<file path="src/rtl/seg_serial_driver_if.sv">
// Request/status bundle for the 7-segment serial chain driver.
// The master issues frames; the slave (driver) reports progress.
interface seg_serial_driver_if #(
  parameter int DIGITS = 8
);
  logic                  start;
  logic                  raw_mode;
  logic [4*DIGITS-1:0]   data;
  logic [8*DIGITS-1:0]   raw;
  logic [DIGITS-1:0]     dp;
  logic                  busy;
  logic                  done;

  modport master (
    output start,
    output raw_mode,
    output data,
    output raw,
    output dp,
    input  busy,
    input  done
  );

  modport slave (
    input  start,
    input  raw_mode,
    input  data,
    input  raw,
    input  dp,
    output busy,
    output done
  );
endinterface

</file>
<file path="src/rtl/seg_serial_driver.sv">
// Serial shifter for a chain of 7-segment digits (hex or raw bytes),
// with an optional free-running auto-refresh trigger.
module seg_serial_driver #(
  parameter int DIGITS  = 8,
  parameter int CLK_DIV = 2,
  parameter int REFRESH = 0
) (
  input  logic               clk,
  input  logic               rst_n,
  seg_serial_driver_if.slave bus,
  output logic               o_segclk,
  output logic               o_segdt,
  output logic               o_segclr,
  output logic               o_segen
);

  localparam int NB = 8 * DIGITS;
  localparam int BW = $clog2(NB);
  localparam int RW =
    (REFRESH > 1) ? $clog2(REFRESH) : 1;
  localparam logic [7:0] DIV_M1 =
    8'(CLK_DIV - 1);
  localparam logic [BW-1:0] LAST =
    BW'(NB - 1);

  typedef enum logic [1:0] {
    IDLE,
    LOW,
    HIGH,
    FIN
  } state_t;

  state_t          r_state;
  logic [NB-1:0]   r_shift;
  logic [7:0]      r_cnt;
  logic [BW-1:0]   r_bit;
  logic            r_busy;
  logic            r_done;
  logic            r_segclk;
  logic            r_segdt;
  logic            r_on;
  logic            w_ref_tick;
  logic            w_go;
  logic [NB-1:0]   w_frame;

  function automatic logic [7:0] hex7(
    input logic [3:0] n
  );
    logic [7:0] s;
    s = 8'hFF;
    unique case (n)
      4'h0: s = 8'hC0;
      4'h1: s = 8'hF9;
      4'h2: s = 8'hA4;
      4'h3: s = 8'hB0;
      4'h4: s = 8'h99;
      4'h5: s = 8'h92;
      4'h6: s = 8'h82;
      4'h7: s = 8'hF8;
      4'h8: s = 8'h80;
      4'h9: s = 8'h90;
      4'hA: s = 8'h88;
      4'hB: s = 8'h83;
      4'hC: s = 8'hC6;
      4'hD: s = 8'hA1;
      4'hE: s = 8'h86;
      4'hF: s = 8'h8E;
    endcase
    return s;
  endfunction

  // Digit DIGITS-1 lands in the top byte so it leaves first.
  always_comb begin
    w_frame = '0;
    for (int i = 0; i < DIGITS; i++) begin
      if (bus.raw_mode)
        w_frame[8*i +: 8] = bus.raw[8*i +: 8];
      else
        w_frame[8*i +: 8] =
          hex7(bus.data[4*i +: 4]) &
          ~{bus.dp[i], 7'b0};
    end
  end

  generate
    if (REFRESH > 0) begin : g_ref
      logic [RW-1:0] r_ref;
      assign w_ref_tick =
        (r_ref == RW'(REFRESH - 1));
      always_ff @(posedge clk or negedge rst_n) begin
        if (!rst_n)
          r_ref <= '0;
        else if (w_ref_tick)
          r_ref <= '0;
        else
          r_ref <= r_ref + 1'b1;
      end
    end else begin : g_noref
      assign w_ref_tick = 1'b0;
    end
  endgenerate

  assign w_go = (r_state == IDLE) &&
                (bus.start || w_ref_tick);

  always_ff @(posedge clk or negedge rst_n) begin
    if (!rst_n) begin
      r_state  <= IDLE;
      r_shift  <= '0;
      r_cnt    <= '0;
      r_bit    <= '0;
      r_busy   <= 1'b0;
      r_done   <= 1'b0;
      r_segclk <= 1'b0;
      r_segdt  <= 1'b0;
      r_on     <= 1'b0;
    end else begin
      r_on   <= 1'b1;
      r_done <= 1'b0;
      unique case (r_state)
        IDLE: begin
          if (w_go) begin
            r_state <= LOW;
            r_shift <= w_frame;
            r_segdt <= w_frame[NB-1];
            r_busy  <= 1'b1;
            r_cnt   <= '0;
            r_bit   <= '0;
          end
        end
        LOW: begin
          if (r_cnt == DIV_M1) begin
            r_state  <= HIGH;
            r_segclk <= 1'b1;
            r_cnt    <= '0;
          end else begin
            r_cnt <= r_cnt + 8'd1;
          end
        end
        HIGH: begin
          if (r_cnt == DIV_M1) begin
            r_cnt    <= '0;
            r_segclk <= 1'b0;
            if (r_bit == LAST) begin
              r_state <= FIN;
              r_busy  <= 1'b0;
              r_done  <= 1'b1;
            end else begin
              r_state <= LOW;
              r_bit   <= r_bit + 1'b1;
              r_shift <= r_shift << 1;
              r_segdt <= r_shift[NB-2];
            end
          end else begin
            r_cnt <= r_cnt + 8'd1;
          end
        end
        FIN: begin
          r_state <= IDLE;
        end
        default: begin
          r_state <= IDLE;
        end
      endcase
    end
  end

  assign bus.busy = r_busy;
  assign bus.done = r_done;
  assign o_segclk = r_segclk;
  assign o_segdt  = r_segdt;
  assign o_segclr = r_on;
  assign o_segen  = r_on;

endmodule

</file>
<file path="src/flat_wrapper.sv">
// flat-port wrapper written by rule: the top's interface ports become plain ports
module seg_serial_driver_flat 
#(
  parameter int DIGITS  = 8,
  parameter int CLK_DIV = 2,
  parameter int REFRESH = 0
)
  (clk, rst_n, o_segclk, o_segdt, o_segclr, o_segen, bus_start, bus_raw_mode, bus_data, bus_raw, bus_dp, bus_busy, bus_done);
  seg_serial_driver_if #(.DIGITS(DIGITS)) bus_i ();
  input  logic clk;
  input  logic rst_n;
  output logic o_segclk;
  output logic o_segdt;
  output logic o_segclr;
  output logic o_segen;
  input wire logic [$bits(bus_i.start)-1:0] bus_start;
  input wire logic [$bits(bus_i.raw_mode)-1:0] bus_raw_mode;
  input wire logic [$bits(bus_i.data)-1:0] bus_data;
  input wire logic [$bits(bus_i.raw)-1:0] bus_raw;
  input wire logic [$bits(bus_i.dp)-1:0] bus_dp;
  output wire logic [$bits(bus_i.busy)-1:0] bus_busy;
  output wire logic [$bits(bus_i.done)-1:0] bus_done;
  assign bus_i.start = bus_start;
  assign bus_i.raw_mode = bus_raw_mode;
  assign bus_i.data = bus_data;
  assign bus_i.raw = bus_raw;
  assign bus_i.dp = bus_dp;
  assign bus_busy = bus_i.busy;
  assign bus_done = bus_i.done;
  seg_serial_driver #(.DIGITS(DIGITS), .CLK_DIV(CLK_DIV), .REFRESH(REFRESH)) u_core (.clk(clk), .rst_n(rst_n), .bus(bus_i), .o_segclk(o_segclk), .o_segdt(o_segdt), .o_segclr(o_segclr), .o_segen(o_segen));
endmodule
</file>
<file path="config.mk">
export PLATFORM = asap7
export DESIGN_NAME = seg_serial_driver_flat
export DESIGN_NICKNAME = d
export VERILOG_FILES = /design/src/rtl/seg_serial_driver_if.sv /design/src/rtl/seg_serial_driver.sv /design/src/flat_wrapper.sv
export SDC_FILE = /design/constraint.sdc
export NUM_CORES = 1
export LEC_CHECK = 0
export BUFFER_PORTS_ARGS = -buffer_cell BUFx4_ASAP7_75t_R
export CAP_MARGIN = 20
export CORE_MARGIN = 0.75
export CORE_UTILIZATION = 60
export CORNER = BC
export CTS_BUF_LIST = BUFx8_ASAP7_75t_R
export DETAILED_ROUTE_END_ITERATION = 10
export HOLD_SLACK_MARGIN = 5.0
export PLACE_DENSITY = 0.91
export SLEW_MARGIN = 20
export SYNTH_ARGS = -nofsm -noshare
export SYNTH_HDL_FRONTEND = slang
export SYNTH_SLANG_ARGS = --single-unit
</file>
<file path="constraint.sdc">
# times in ps, capacitances in fF
create_clock -name clk -period 270 [get_ports clk]
set_input_delay 27 -clock clk [delete_from_list [all_inputs] [get_ports clk]]
set_output_delay 27 -clock clk [all_outputs]
set_load 5 [all_outputs]
</file>
==> tab_implementation.tex <==
\begin{tabular}{lr}
\hline
Metric & Value \\
\hline
\multicolumn{2}{l}{\textbf{Die}} \\
\quad Die width & 14.6 um \\
\quad Number of top-level pins & 114 \\
\quad Effective utilization at floorplan & 61.1\% \\
\quad Placeable core region & 169 um2 \\
\quad Row count & 48 \\
\quad Total die area & 214 um2 \\
\quad Vertical die dimension & 14.6 um \\
\multicolumn{2}{l}{\textbf{Timing}} \\
\quad Period utilisation layout & 101\% \\
\quad Worst setup slack after layout & -2.51 ps \\
\quad Transition time at the pin with the least slew margin & 281 ps \\
\quad Hold Violations, Final & 0 \\
\quad Unrepaired setup endpoints after global routing & false \\
\quad Worst Skew & 2.60 ps \\
\quad Fmax & 3.67 GHz \\
\quad Final critical-path required period & 273 ps \\
\quad Slew Limit Fails & 0 \\
\quad Setup\_tns & -4.24 ps \\
\quad Final setup violating endpoints & 2 \\
\quad Worst rel slew slack & 12.2\% \\
\multicolumn{2}{l}{\textbf{Place}} \\
\quad Global placement routability congestion & 0.573 \\
\quad Number of placed instances, taps included & 1060 \\
\quad Worst setup timing slack at the placement stage & 31.8 ps \\
\quad PortBufs & 113 \\
\quad Area after DPL & 116 um2 \\
\quad Post-detailed-placement half-perimeter wirelength & 1.55 mm \\
\multicolumn{2}{l}{\textbf{Final layout}} \\
\quad Number of antenna cells inserted & 0 \\
\quad Most frequent standard cell in the layout excluding fill and tap cells & BUFx4\_ASAP7\_75t\_R \\
\quad Top library cells by usage in the layout, fill and taps aside & BUFx4\_ASAP7\_75t\_R, INVx1\_ASAP7\_75t\_R, TIEHIx1\_ASAP7\_75t\_R \\
\quad Area of combinational cells with multiple inputs & 60.9 um2 \\
\quad Storage cell area & 31.8 um2 \\
\quad Fill cell count & 879 \\
\quad Proportion of layout cells with a drive suffix above 1 & 35.1\% \\
\quad Number of standard cells in the final layout excluding fillers & 1076 \\
\quad Area of all placed cells without fillers & 119 um2 \\
\quad Layout overhead on the synthesized area & 14.7\% \\
\quad Final \#Nets & 1084 \\
\multicolumn{2}{l}{\textbf{Worst setup path}} \\
\quad Crit-path max cell delay & 60 ps \\
\quad Cell type of the slowest stage on the worst timing path & DFFASRHQNx1\_ASAP7\_75t\_R \\
\quad R2R setup slack & -3 ps \\
\quad CP Data Arrival Time & 308 ps \\
\quad CP Capture Type & flop \\
\quad Crit start category & flop \\
\quad Data required time at the worst endpoint & 306 ps \\
\quad Class of the most critical setup path & flop to flop \\
\quad Cells along the critical path & INVx2 -> NAND2x2 -> BUFx6f -> OR3x1 -> OA211x2 -> AO21x1 \\
\quad Critical Path Fanout Max & 72 \\
\multicolumn{2}{l}{\textbf{Logic synthesis}} \\
\quad Unique masters post-synth & 41 \\
\quad Register area share after synthesis & 30.8\% \\
\quad Async SR Flop Fraction & 100\% \\
\quad Most used DFF post-synth & DFFASRHQNx1\_ASAP7\_75t\_R \\
\quad Avg Cell Area, Syn & 0.125 um2 \\
\quad Synth Instances & 828 \\
\quad Count of state elements after synthesis & 84 \\
\quad Synthesis Warnings & 1 \\
\quad Netlist Area Pre-Place & 103 um2 \\
\multicolumn{2}{l}{\textbf{Detailed routing}} \\
\quad Residual DRC & 0 \\
\quad Wire length on M4 & 285 um \\
\quad Number of DRC markers in iteration 0 & 291 \\
\quad WL M3 & 1.11 mm \\
\quad Post-DRT Antenna Nets & 0 \\
\quad M2 wire length & 739 um \\
\quad Total wire length & 2.20 mm \\
\quad First drt pass iteration count & 6 \\
\quad Via-to-Cell Ratio & 7.80 \\
\quad Post-DR wirelength/cell & 2.05 um \\
\quad Overall via count from detail\_route & 8393 \\
\multicolumn{2}{l}{\textbf{Pwr}} \\
\quad Worst voltage drop across the vdd grid & 7.03 mV \\
\quad Power density over cell area & 20000 nW/um2 \\
\quad Overall power after layout & 2380 uW \\
\quad Leak & 0.0643 uW \\
\multicolumn{2}{l}{\textbf{GRT}} \\
\quad Via count of the first global-routing pass & 7676 \\
\quad Aggregate global routing overflow & 0 \\
\quad Maximum number of pins on one net before global-route repair & 85 \\
\quad Overall routing resource usage & 12.7\% \\
\quad First-pass GRT wire length & 3.57 mm \\
\multicolumn{2}{l}{\textbf{Clock tree}} \\
\quad PostCTS Resize Cnt & 0 \\
\quad Clock Tree Buf Depth & 2 \\
\quad TritonCTS Buffers & 9 \\
\quad Insertion delay of the later-clocked pin in the worst-skew pair & 41 ps \\
\quad Clock tree from TritonCTS & built \\
\quad Count of clock tree sinks & 84 \\
\quad Clk root buf & BUFx8\_ASAP7\_75t\_R \\
\quad H-tree levels & 3 \\
\quad Clock edge transition at the registers on the reported setup and hold paths & 13 ps \\
\multicolumn{2}{l}{\textbf{Outcome}} \\
\quad Violations in the final reports & negative setup slack \\
\quad Outcome & finished, violations left \\
\multicolumn{2}{l}{\textbf{Flow run}} \\
\quad Max cap viols & 0 \\
\multicolumn{2}{l}{\textbf{Hold path}} \\
\quad Worst min-delay path category & input port to async pin \\
\hline
\end{tabular}
==> final timing paths <==
path | cells after the start | startpoint | end
setup / recovery | 6 | u_core.r_state[1] | u_core.r_bit[2]
hold / removal | 2 | rst_n | u_core.bus.busy
setup reg to reg | 6 | u_core.r_state[1] | u_core.r_bit[2]
hold reg to reg | 1 | u_core.r_shift[5] | u_core.r_shift[5]
max in group asynchronous | 2 | rst_n | u_core.r_shift[11]
min in group clk | 2 | bus_start | u_core.r_state[0]
==> final cells by class <==
cell class	instances	share of cell area, %
Sequential cell	84	26.8
Timing Repair Buffer	127	11.1
Clock inverter	4	0.172
Tie cell	85	3.13
Multi-Input combinational cell	577	51.4
Inverter	92	3.41
Clock buffer	11	1.62
Tap cell	96	2.36
==> report_power, final <==
part / total [uW] / internal (uW) / switching, uW / leakage [uW]
registers: 891 / 737 / 154 / 0.00973
logic: 1130 / 577 / 557 / 0.0528
clock network: 351 / 188 / 163 / 0.00177
==> what timing repair did <==
item | CTS | global route
hold endpoints to repair | 0 | 11
setup buffers | 0 | 0
hold buffers | 0 | 1
==> Yosys cell counts, types with 5 or more instances <==
cell | number | share of area [%]
OAI21x1_ASAP7_75t_R | 27 | 3.0
OA211x2_ASAP7_75t_R | 42 | 4.7
AND4x1_ASAP7_75t_R | 18 | 1.8
MAJx2_ASAP7_75t_R | 8 | 1.0
OA22x2_ASAP7_75t_R | 5 | 0.71
AO32x1_ASAP7_75t_R | 8 | 0.90
DFFASRHQNx1_ASAP7_75t_R | 84 | 31
BUFx2_ASAP7_75t_R | 57 | 4.0
OA21x2_ASAP7_75t_R | 67 | 6.6
BUFx3_ASAP7_75t_R | 7 | 0.59
NAND2x1_ASAP7_75t_R | 48 | 4.1
OA31x2_ASAP7_75t_R | 9 | 1.9
XNOR2x2_ASAP7_75t_R | 7 | 1.1
AND3x1_ASAP7_75t_R | 51 | 4.3
AOI21x1_ASAP7_75t_R | 5 | 0.56
AO21x1_ASAP7_75t_R | 64 | 5.4
AOI22x1_ASAP7_75t_R | 10 | 1.4
NOR2x1_ASAP7_75t_R | 35 | 3.0
OR3x1_ASAP7_75t_R | 42 | 3.6
BUFx6f_ASAP7_75t_R | 6 | 0.85
OR2x2_ASAP7_75t_R | 11 | 0.93
AND2x2_ASAP7_75t_R | 45 | 3.8
INVx1_ASAP7_75t_R | 91 | 3.8
AOI211x1_ASAP7_75t_R | 9 | 1.5
OR4x1_ASAP7_75t_R | 19 | 1.9
AO221x1_ASAP7_75t_R | 32 | 4.5
==> cell families after synthesis <==
| logic type | after synthesis | synth area share, % |
|---|---|---|
| xor+xnor | 11 | 1.72 |
| simple gates | 277 | 24.4 |
| fa+ha+maj | 8 | 1.02 |
| other cells | 1 | 0.0423 |
| buf+inv | 166 | 10.2 |
| compound gates | 281 | 31.8 |
| flops | 84 | 30.8 |
==> registers in the layout (all words and copies together) (netlist names) <==
register / cells
u_core.r_bit: 6
u_core.bus.done: 1
u_core.r_cnt: 8
u_core.o_segclr: 1
u_core.o_segdt: 1
u_core.bus.busy: 1
u_core.o_segclk: 1
u_core.r_shift: 63
u_core.r_state: 2
==> critical path, delay by kind of cell (launching register included) <==
family | cells | cell delay (ps)
buf+inv | 2 | 66
flops | 1 | 60
simple gates | 2 | 59
compound gates | 2 | 44
==> per-layer routing <==
layer / global-route usage (%) / share of wire [%] / vias to the layer above
M7: 0 / 0 / -
M6: 0 / 0 / 0
M5: 3.14 / 3.0 / 0
M4: 2.28 / 13 / 76
M3: 26.2 / 50 / 670
M2: 30.2 / 34 / 4489
M1: - / - / 3158
==> stage by stage <==
| stage | utilization [%] | hold WS (ps) |
|---|---|---|
| 5_1_grt | 70.0 | 8.08 |
| 6_report | 70.0 | 3.10 |
| 2_1_floorplan | - | 10.1 |
| 3_3_place_gp | 68.7 | 38.0 |
| 4_1_cts | 70.0 | 8.15 |
| 3_5_place_dp | 68.7 | 38.4 |
Power figures use the tool's default switching activity.
